--- src/rtl/rm_retire_buffer_if.sv ---
// Retirement-buffer port bundle: multi-channel retire inputs, single-entry head output, status.
// The slave modport is the buffer's view; master is the producer/consumer side.
interface rm_retire_buffer_if #(
  parameter int XLEN  = 32,
  parameter int NRET  = 2,
  parameter int DEPTH = 8,
  parameter int IRQW  = 32
) ();
  logic                         clear_i;
  logic [NRET-1:0]              in_valid;
  logic [NRET*64-1:0]           in_order;
  logic [NRET*XLEN-1:0]         in_pc;
  logic [NRET*32-1:0]           in_insn;
  logic [NRET-1:0]              in_trap;
  logic [NRET-1:0]              in_intr;
  logic [IRQW-1:0]              irq_i;
  logic                         out_valid;
  logic                         out_ready;
  logic [63:0]                  out_order;
  logic [XLEN-1:0]              out_pc;
  logic [31:0]                  out_insn;
  logic                         out_trap;
  logic                         out_intr;
  logic [IRQW-1:0]              out_irq;
  logic [$clog2(DEPTH+1)-1:0]   count_o;
  logic                         overflow_o;
  logic                         order_err_o;

  modport master (
    output clear_i, in_valid, in_order, in_pc, in_insn, in_trap, in_intr, irq_i, out_ready,
    input  out_valid, out_order, out_pc, out_insn, out_trap, out_intr, out_irq,
           count_o, overflow_o, order_err_o
  );

  modport slave (
    input  clear_i, in_valid, in_order, in_pc, in_insn, in_trap, in_intr, irq_i, out_ready,
    output out_valid, out_order, out_pc, out_insn, out_trap, out_intr, out_irq,
           count_o, overflow_o, order_err_o
  );
endinterface

--- src/rtl/rm_retire_buffer.sv ---
// Retirement buffer: compacts up to NRET retirements per cycle into a circular buffer,
// releases one per cycle, tags entries with sampled irq lines and checks order continuity.
module rm_retire_buffer #(
  parameter int XLEN  = 32,
  parameter int NRET  = 2,
  parameter int DEPTH = 8,
  parameter int IRQW  = 32
) (
  input logic              clk,
  input logic              reset_n,
  rm_retire_buffer_if.slave bus
);
  localparam int PW = (DEPTH > 1) ? $clog2(DEPTH) : 1;
  localparam int CW = $clog2(DEPTH + 1);

  logic [63:0]     order_mem [DEPTH];
  logic [XLEN-1:0] pc_mem    [DEPTH];
  logic [31:0]     insn_mem  [DEPTH];
  logic            trap_mem  [DEPTH];
  logic            intr_mem  [DEPTH];
  logic [IRQW-1:0] irq_mem   [DEPTH];

  logic [PW-1:0] wr_ptr_q, wr_ptr_d, rd_ptr_q, rd_ptr_d;
  logic [CW-1:0] count_q, count_d;
  logic          overflow_q, overflow_d;
  logic          order_err_q, order_err_d;
  logic          first_seen_q, first_seen_d;
  logic [63:0]   exp_order_q, exp_order_d;

  logic [PW-1:0] slot_addr [NRET];
  logic          head_valid, pop, accept, order_bad, base_found;
  logic [63:0]   exp_base, last_order;
  int            n_valid, free_slots;

  assign head_valid = (count_q != '0);

  always_comb begin
    // NOTE: every variable gets a default before any conditional logic so no latch is inferred.
    n_valid    = 0;
    order_bad  = 1'b0;
    base_found = 1'b0;
    exp_base   = exp_order_q;
    last_order = exp_order_q;
    for (int k = 0; k < NRET; k++) slot_addr[k] = '0;

    // Before the first accepted batch the expected order is taken from the batch itself.
    for (int k = 0; k < NRET; k++) begin
      if (bus.in_valid[k] && !base_found) begin
        base_found = 1'b1;
        if (!first_seen_q) exp_base = bus.in_order[64*k +: 64];
      end
    end

    // Compaction: channel k lands at wr_ptr + (number of valid channels below k).
    for (int k = 0; k < NRET; k++) begin
      slot_addr[k] = PW'((int'(wr_ptr_q) + n_valid) % DEPTH);
      if (bus.in_valid[k]) begin
        if (bus.in_order[64*k +: 64] != exp_base + 64'(n_valid)) order_bad = 1'b1;
        last_order = bus.in_order[64*k +: 64];
        n_valid    = n_valid + 1;
      end
    end

    pop        = head_valid && bus.out_ready;
    free_slots = DEPTH - int'(count_q) + (pop ? 1 : 0);
    accept     = !bus.clear_i && (n_valid != 0) && (n_valid <= free_slots);

    wr_ptr_d     = wr_ptr_q;
    rd_ptr_d     = rd_ptr_q;
    count_d      = count_q;
    overflow_d   = overflow_q;
    order_err_d  = order_err_q;
    first_seen_d = first_seen_q;
    exp_order_d  = exp_order_q;

    if (bus.clear_i) begin
      wr_ptr_d     = '0;
      rd_ptr_d     = '0;
      count_d      = '0;
      overflow_d   = 1'b0;
      order_err_d  = 1'b0;
      first_seen_d = 1'b0;
      exp_order_d  = '0;
    end else begin
      if (pop) rd_ptr_d = PW'((int'(rd_ptr_q) + 1) % DEPTH);
      if (n_valid > free_slots) overflow_d = 1'b1;
      if (accept) begin
        wr_ptr_d     = PW'((int'(wr_ptr_q) + n_valid) % DEPTH);
        first_seen_d = 1'b1;
        exp_order_d  = last_order + 64'd1;
        if (order_bad) order_err_d = 1'b1;
      end
      count_d = CW'(int'(count_q) + (accept ? n_valid : 0) - (pop ? 1 : 0));
    end
  end

  always_ff @(posedge clk or negedge reset_n) begin
    // NOTE: sequential state uses non-blocking assignments only.
    if (!reset_n) begin
      wr_ptr_q     <= '0;
      rd_ptr_q     <= '0;
      count_q      <= '0;
      overflow_q   <= 1'b0;
      order_err_q  <= 1'b0;
      first_seen_q <= 1'b0;
      exp_order_q  <= '0;
    end else begin
      wr_ptr_q     <= wr_ptr_d;
      rd_ptr_q     <= rd_ptr_d;
      count_q      <= count_d;
      overflow_q   <= overflow_d;
      order_err_q  <= order_err_d;
      first_seen_q <= first_seen_d;
      exp_order_q  <= exp_order_d;
    end
  end

  // NOTE: storage is not reset; outputs are gated by head_valid so stale contents never leak.
  always_ff @(posedge clk) begin
    for (int k = 0; k < NRET; k++) begin
      if (accept && bus.in_valid[k]) begin
        order_mem[slot_addr[k]] <= bus.in_order[64*k +: 64];
        pc_mem[slot_addr[k]]    <= bus.in_pc[XLEN*k +: XLEN];
        insn_mem[slot_addr[k]]  <= bus.in_insn[32*k +: 32];
        trap_mem[slot_addr[k]]  <= bus.in_trap[k];
        intr_mem[slot_addr[k]]  <= bus.in_intr[k];
        irq_mem[slot_addr[k]]   <= bus.irq_i;
      end
    end
  end

  assign bus.out_valid   = head_valid;
  assign bus.out_order   = head_valid ? order_mem[rd_ptr_q] : '0;
  assign bus.out_pc      = head_valid ? pc_mem[rd_ptr_q]    : '0;
  assign bus.out_insn    = head_valid ? insn_mem[rd_ptr_q]  : '0;
  assign bus.out_trap    = head_valid ? trap_mem[rd_ptr_q]  : 1'b0;
  assign bus.out_intr    = head_valid ? intr_mem[rd_ptr_q]  : 1'b0;
  assign bus.out_irq     = head_valid ? irq_mem[rd_ptr_q]   : '0;
  assign bus.count_o     = count_q;
  assign bus.overflow_o  = overflow_q;
  assign bus.order_err_o = order_err_q;
endmodule

--- src/flat_wrapper.sv ---
// flat-port wrapper written by rule: the top's interface ports become plain ports
module rm_retire_buffer_flat 
#(
  parameter int XLEN  = 32,
  parameter int NRET  = 2,
  parameter int DEPTH = 8,
  parameter int IRQW  = 32
)
  (clk, reset_n, bus_clear_i, bus_in_valid, bus_in_order, bus_in_pc, bus_in_insn, bus_in_trap, bus_in_intr, bus_irq_i, bus_out_ready, bus_out_valid, bus_out_order, bus_out_pc, bus_out_insn, bus_out_trap, bus_out_intr, bus_out_irq, bus_count_o, bus_overflow_o, bus_order_err_o);
  rm_retire_buffer_if #(.XLEN(XLEN), .NRET(NRET), .DEPTH(DEPTH), .IRQW(IRQW)) bus_i ();
  input logic clk;
  input logic reset_n;
  input wire logic [$bits(bus_i.clear_i)-1:0] bus_clear_i;
  input wire logic [$bits(bus_i.in_valid)-1:0] bus_in_valid;
  input wire logic [$bits(bus_i.in_order)-1:0] bus_in_order;
  input wire logic [$bits(bus_i.in_pc)-1:0] bus_in_pc;
  input wire logic [$bits(bus_i.in_insn)-1:0] bus_in_insn;
  input wire logic [$bits(bus_i.in_trap)-1:0] bus_in_trap;
  input wire logic [$bits(bus_i.in_intr)-1:0] bus_in_intr;
  input wire logic [$bits(bus_i.irq_i)-1:0] bus_irq_i;
  input wire logic [$bits(bus_i.out_ready)-1:0] bus_out_ready;
  output wire logic [$bits(bus_i.out_valid)-1:0] bus_out_valid;
  output wire logic [$bits(bus_i.out_order)-1:0] bus_out_order;
  output wire logic [$bits(bus_i.out_pc)-1:0] bus_out_pc;
  output wire logic [$bits(bus_i.out_insn)-1:0] bus_out_insn;
  output wire logic [$bits(bus_i.out_trap)-1:0] bus_out_trap;
  output wire logic [$bits(bus_i.out_intr)-1:0] bus_out_intr;
  output wire logic [$bits(bus_i.out_irq)-1:0] bus_out_irq;
  output wire logic [$bits(bus_i.count_o)-1:0] bus_count_o;
  output wire logic [$bits(bus_i.overflow_o)-1:0] bus_overflow_o;
  output wire logic [$bits(bus_i.order_err_o)-1:0] bus_order_err_o;
  assign bus_i.clear_i = bus_clear_i;
  assign bus_i.in_valid = bus_in_valid;
  assign bus_i.in_order = bus_in_order;
  assign bus_i.in_pc = bus_in_pc;
  assign bus_i.in_insn = bus_in_insn;
  assign bus_i.in_trap = bus_in_trap;
  assign bus_i.in_intr = bus_in_intr;
  assign bus_i.irq_i = bus_irq_i;
  assign bus_i.out_ready = bus_out_ready;
  assign bus_out_valid = bus_i.out_valid;
  assign bus_out_order = bus_i.out_order;
  assign bus_out_pc = bus_i.out_pc;
  assign bus_out_insn = bus_i.out_insn;
  assign bus_out_trap = bus_i.out_trap;
  assign bus_out_intr = bus_i.out_intr;
  assign bus_out_irq = bus_i.out_irq;
  assign bus_count_o = bus_i.count_o;
  assign bus_overflow_o = bus_i.overflow_o;
  assign bus_order_err_o = bus_i.order_err_o;
  rm_retire_buffer #(.XLEN(XLEN), .NRET(NRET), .DEPTH(DEPTH), .IRQW(IRQW)) u_core (.clk(clk), .reset_n(reset_n), .bus(bus_i));
endmodule
--- config.mk ---
export PLATFORM = asap7
export DESIGN_NAME = rm_retire_buffer_flat
export DESIGN_NICKNAME = d
export VERILOG_FILES = /design/src/rtl/rm_retire_buffer_if.sv /design/src/rtl/rm_retire_buffer.sv /design/src/flat_wrapper.sv
export SDC_FILE = /design/constraint.sdc
export NUM_CORES = 2
export LEC_CHECK = 0
export BUFFER_PORTS_ARGS = -buffer_cell BUFx4_ASAP7_75t_R
export CAP_MARGIN = 20
export CORE_MARGIN = 1.5
export CORE_UTILIZATION = 67
export CORNER = WC
export CTS_CLUSTER_DIAMETER = 10
export DETAILED_ROUTE_END_ITERATION = 6
export PLACE_DENSITY = 0.92
export SYNTH_ARGS = -nofsm -noshare
export SYNTH_HDL_FRONTEND = slang
export SYNTH_SLANG_ARGS = --single-unit
--- constraint.sdc ---
# times in ps, capacitances in fF
create_clock -name clk -period 1400 [get_ports clk]
set_clock_uncertainty 10 [all_clocks]
set_input_delay 280 -clock clk [delete_from_list [all_inputs] [get_ports clk]]
set_output_delay 280 -clock clk [all_outputs]
set_load 2 [all_outputs]
* Word level (Yosys, flattened, before mapping)
Memory sizes are Yosys's and may differ from the RTL's.
Index checks and enable logic that the tools add are counted.
** Storage, ports and cells
- Flip-flop bits (word level) :: 77
- Bits in latches :: 0
- Memory bits (writable) :: 1296
- Bits in read-only memories :: 0
- Input port bits :: 298
- Output and inout bits :: 169
- Logic and storage cells :: 81
- Memories kept :: 6
** Memory list
- u_core.order_mem :: words 8, bits a word 64, read ports 1, clocked after Yosys merged registers in 0, write ports 2, line rm_retire_buffer.sv:16 : logic [63:0] order_mem [DEPTH];
- u_core.insn_mem :: words 8, bits a word 32, read ports 1, clocked after Yosys merged registers in 0, write ports 2, line rm_retire_buffer.sv:18 : logic [31:0] insn_mem [DEPTH];
- u_core.irq_mem :: words 8, bits a word 32, read ports 1, clocked after Yosys merged registers in 0, write ports 2, line rm_retire_buffer.sv:21 : logic [IRQW-1:0] irq_mem [DEPTH];
- u_core.pc_mem :: words 8, bits a word 32, read ports 1, clocked after Yosys merged registers in 0, write ports 2, line rm_retire_buffer.sv:17 : logic [XLEN-1:0] pc_mem [DEPTH];
- u_core.intr_mem :: words 8, bits a word 1, read ports 1, clocked after Yosys merged registers in 0, write ports 2, line rm_retire_buffer.sv:20 : logic intr_mem [DEPTH];
- u_core.trap_mem :: words 8, bits a word 1, read ports 1, clocked after Yosys merged registers in 0, write ports 2, line rm_retire_buffer.sv:19 : logic trap_mem [DEPTH];
** Cells by class
- Add/subtract/negate cells :: 10
- $mul :: 0
- Divide/modulo/power cells :: 0
- Order comparisons :: 2
- Eq/ne operators :: 2
- Shift operators :: 0
- Mux-type cells :: 39
- Bitwise operators :: 0
- Reduce and logical (&&, ||, !) cells :: 15
** Operators with widths (number)
- $mux 64 :: 9
- $ne 64x64->1 :: 2
- $mux 32 :: 3
- $add 64x1->64 :: 1
- $add 64x1->64 const B :: 1
- $add 32x32->32 :: 1
- $gt 3x32->1 :: 1
- $le 3x32->1 :: 1
- $reduce_bool 32->1 :: 1
- $mux 1 :: 20
- $mux 3 :: 4
- $reduce_bool 2->1 :: 4
- $logic_and 1x1->1 :: 6
- $sub 4x4->5 const A :: 1
- $add 4x4->4 :: 1
- $mux 2 :: 2
- $mux 4 :: 1
- $reduce_bool 4->1 :: 1
- $sub 4x4->4 :: 1
- $add 3x1->3 :: 1
- $add 3x1->3 const B :: 1
- $add 3x3->3 :: 1
- $add 1x1->2 const B :: 1
- $logic_not 1->1 :: 2
- $reduce_and 2->1 :: 1

* Logic depth before layout (Yosys ltp)
- Depth after elaboration :: 12
- Gate-level depth with buffers :: 17
- Mapped depth without buffers :: 12

* Worst setup path before layout
No wires, ideal clock.
- Kind :: in2reg
- Start :: in bus_in_valid[0]
- End :: reg u_core.order_err_q (netlist: u_core.bus.order_err_o)
- Setup time :: 12.0 ps
- Data arrival time :: 993.4 ps
- Required time :: 1378.0 ps
- Setup slack :: 384.6 ps
- Cell stages on the path :: 15
- Buffers on the path :: 3
- Path through :: BUFx12f -> NAND2x2 -> BUFx12f -> BUFx4f -> NOR2x1 -> AOI211x1 -> AND4x1 -> AND4x1 -> AND4x1 -> XNOR2x2 -> OR5x1 -> OR4x1 -> OR4x1 -> OA31x2 -> OR2x6
** Between the ends
- Longest elaborated chain between the ends :: 11
- Elaborated cells on any way between the ends :: 23
- Classes of those cells :: add/sub: 2; order compare: 1; eq/ne: 2; mux: 10; reduce/logical: 8
** RTL lines
- from (decl) :: line flat_wrapper.sv:14 : input wire logic [$bits(bus_i.in_valid)-1:0] bus_in_valid;
- parallel branches: the longest is 10 deep, another holds $add 64x1->64
- $reduce_and 2->1 (no line) (*)
- to (signal assigned) :: line rm_retire_buffer.sv:112 : order_err_q <= order_err_d;
- to (decl) :: line rm_retire_buffer.sv:26 : logic order_err_q, order_err_d;
Every way passes the cells marked *.
A chain may end at the register's enable or synchronous reset.

* Worst setup path after layout
- Start :: reg u_core.rd_ptr_q[1]
- End :: out bus_out_pc[5]
** Between the ends
- Longest elaborated chain between the ends :: 2
** RTL lines
- from (decl) :: line rm_retire_buffer.sv:23 : logic [PW-1:0] wr_ptr_q, wr_ptr_d, rd_ptr_q, rd_ptr_d;
- from (signal assigned) :: line rm_retire_buffer.sv:109 : rd_ptr_q <= rd_ptr_d;
- $mem_v2 8x32
- $mux 32 :: line rm_retire_buffer.sv:134 : assign bus.out_pc = head_valid ? pc_mem[rd_ptr_q] : '0;
- to (decl) :: line flat_wrapper.sv:24 : output wire logic [$bits(bus_i.out_pc)-1:0] bus_out_pc;
Every way passes these cells.

==> impl_metrics.csv <==
group,metric,value,unit
drt,ant_nets,0,
place,dp_slack,130.7,ps
timing,finalHoldViolCount,0,
layout,multi_input_area,608.9,um2
global_route,grt_pass1_vias,77380,
cts,h-tree-depth,3,
die,core_area,1653,um2
setup_path,critPathSlowestCell,"DFFASRHQNx1",
cts,clk_latency,169,ps
die,pin_count,467,
synthesis,syn_inst,8721,
layout,layout_commonest_cell,"NOR2x1",
synthesis,ys_types,51,
drt,dr_total_vias,88120,
setup_path,cp.required,1110,ps
outcome,status,"complete, but fails checks",
drt,drt-total-wl,31140,um
pwr,vdd_ir_drop_max,0.001834,V
setup_path,critPathKind,"reg -> out",
timing,slew_headroom,-5.909,%
setup_path,path_cells,"INVx4, BUFx5, OA211x2, OR3x1, AND3x1, BUFx4",
layout,antennaDiodeCount,0,
timing,tns,0,ps
setup_path,cp-end-kind,"primary output",
die,start_util,67.59,%
cts,holdBufCountCts,0,
place,io_buffers,466,
cts,clockBufferDepth,3,
timing,rsz0062_at_grt,"no",
drt,drcViolationCount,0,
pwr,leakage,12.44,uW
setup_path,critPathTopFamily,"buffers and inverters",
timing,slew_violations,44,
setup_path,cp_max_fo,80,
cts,clk_pin_slew_worst_paths,25,ps
synthesis,ys.flop_type,"DFFHQNx1",
global_route,grtUsageTotal,18.47,%
die,rows,150,
place,gp_congestion,0.7093,
cts,cts_resized,0,
layout,drive_gt1_share,21.26,%
drt,wl_per_cell,3.451,um
drt,drt-initial-drc-count,4413,
timing,fmax,820.8,MHz
cts,cts_made_buffers,79,
die,die_area,1922,um2
global_route,grt_first_pass_wirelength,44990,um
setup_path,critPathBufInv,3,
layout,nets,8881,
pwr,power_density,4308,nW/um2
setup_path,cp.arrival,928,ps
setup_path,critPathLaunchType,"register",
place,dp_hpwl,18620,um
cts,cts_root_buf,"BUFx8",
timing,post-route-period-util,87.03,%
die,dieWidth,43.84,um
synthesis,synth.avg_cell_area,0.1281,um2
cts,cts_setup_buffers,0,
layout,ff_latch_area,407.1,um2
synthesis,ys_ff_latch,1373,
setup_path,cpPeakStageDelay,190,ps
synthesis,syn_area,1118,um2
synthesis,synth_warnings,1,
layout,synthToLayoutAreaGrowth,4.163,%
outcome,violations,"max-slew violations",
timing,timing.final.ws_setup,181.6,ps
hold_path,hp-class,"reg -> reg",
cts,cts.sinks,1373,
global_route,overflow,0,
timing,tightest_slew,338.9,ps
synthesis,ys_top_cells_by_area,"DFFHQNx1 34%, AO221x1 14%, NOR2x1 11%",
cts,cts_tree,"built",
global_route,grt_max_degree,109,
timing,report.final.setup_viol,0,
layout,layout_common_cells,"1408 x NOR2x1, 1296 x DFFHQNx1, 1072 x AO221x1",
drt,via_per_inst,9.768,
drt,dr.pass1.iters,6,
run,cap_violations,0,
synthesis,synth_top_area_share,33.82,%
die,die-height,43.84,um
synthesis,ys_seq_area_share,36.43,%
layout,fillers,7475,
synthesis,async_flop_share,5.608,%
timing,fin_crit,1218,ps
synthesis,synth_top_cell_by_area,"DFFHQNx1",
-- flip-flops by register name, indices dropped and copies added (netlist names) --
name and count:
u_core.intr_mem 8, u_core.trap_mem 8, u_core.irq_mem 256, u_core.bus.order_err_o 1
u_core.bus.overflow_o 1, u_core.order_mem 512, u_core.rd_ptr_q 3, u_core.wr_ptr_q 3
u_core.bus.count_o 4, u_core.pc_mem 256, u_core.first_seen_q 1, u_core.exp_order_q 64
u_core.insn_mem 256
-- through the flow --
step | util (%) | area [um2] | instances | power (uW) | hold WS, ps
final | 70.41 | 1164 | 9021 | 5015 | 85.82
after global routing | 70.41 | 1164 | 9021 | 5142 | 87.16
after CTS | 70.37 | 1163 | 9019 | 4974 | 83.37
after detailed placement | 68.15 | 1127 | 8873 | 4277 | 82.20
after global placement | 68.15 | 1127 | 8873 | 4237 | 82.96
after floorplan | - | 1121 | 8797 | 3880 | 76.98
-- metal layers --
layer	wire, um	GRT usage, %	part of all wire [%]
M7	13	0.05483	0.042
M6	88	0.1671	0.28
M5	1313	4.120	4.2
M4	7131	8.533	23
M3	14390	36.74	46
M2	8193	40.92	26
-- power breakdown --
part           switching [uW]  internal [uW]  leakage, uW  total [uW]
registers                 336           1700         4.29        2040
clock network             347            366        0.717         714
logic                    1000           1250         7.44        2260
total                    1690           3320         12.4        5020
-- cells in the mapped netlist (all sizes together), types with 2 or more instances --
cell type	instances
AND5	16
AOI21	44
XOR2	51
AO32	22
NOR2	1409
AND3	253
AO22	11
NAND3	7
OA211	702
FA	3
OR4	30
AND2	124
OA33	2
OA21	27
BUF	906
NAND2	768
AOI221	20
OAI21	42
OR2	25
DFFHQN	1296
AO21	344
XNOR2	131
AO221	1072
AOI211	29
AND4	115
AO31	3
DFFASRHQN	77
INV	763
OR5	10
AOI22	10
OR3	391
OAI22	13
-- layout make-up --
| cell class | count | share of cell area [%] |
|---|---|---|
| tie cells | 77 | 0.2893 |
| flip-flops and latches | 1373 | 34.97 |
| well taps | 376 | 0.9419 |
| multi-input cells | 5678 | 52.31 |
| clock inverters | 32 | 0.5924 |
| clock buffers | 114 | 2.555 |
| repair buffers | 608 | 5.457 |
| inverters | 763 | 2.886 |
-- worst register-to-register path: stages, from the launching register on --
cell and delay (ps):
DFFASRHQNx1 111, BUFx6f 83, OAI21x1 131, NAND2x1 51, AND4x1 68, AND4x1 93, AND3x1 78, AND4x1 118
AND2x2 60, XNOR2x2 53, OR5x1 72, OR5x1 77, OA31x2 41, OR2x6 39
-- path summary, 6_finish.rpt --
kind	to	depth (start not counted)	slack (ps)	from
worst max-delay path	bus_out_pc[5]	6	182	u_core.rd_ptr_q[1]
worst min-delay path	u_core.exp_order_q[59]	1	86	u_core.exp_order_q[59]
worst max register to register	u_core.bus.order_err_o	13	293	u_core.first_seen_q
worst min register to register	u_core.exp_order_q[59]	1	86	u_core.exp_order_q[59]
max in group asynchronous	u_core.exp_order_q[54]	2	1055	reset_n
min in group asynchronous	u_core.exp_order_q[8]	1	125	reset_n
-- kinds of logic after synthesis --
group                    after synthesis  share of synthesized area (%)
adder cells (fa/ha/maj)                4                        0.06653
AND/OR/NAND/NOR                     3148                          25.04
flip-flops                          1373                          36.43
other                                  1                       0.003914
AO/OA/AOI/OAI                       2344                          26.77
XOR/XNOR                             182                          2.613
buffers and inverters               1669                          9.084
Power figures use the tool's default switching activity.
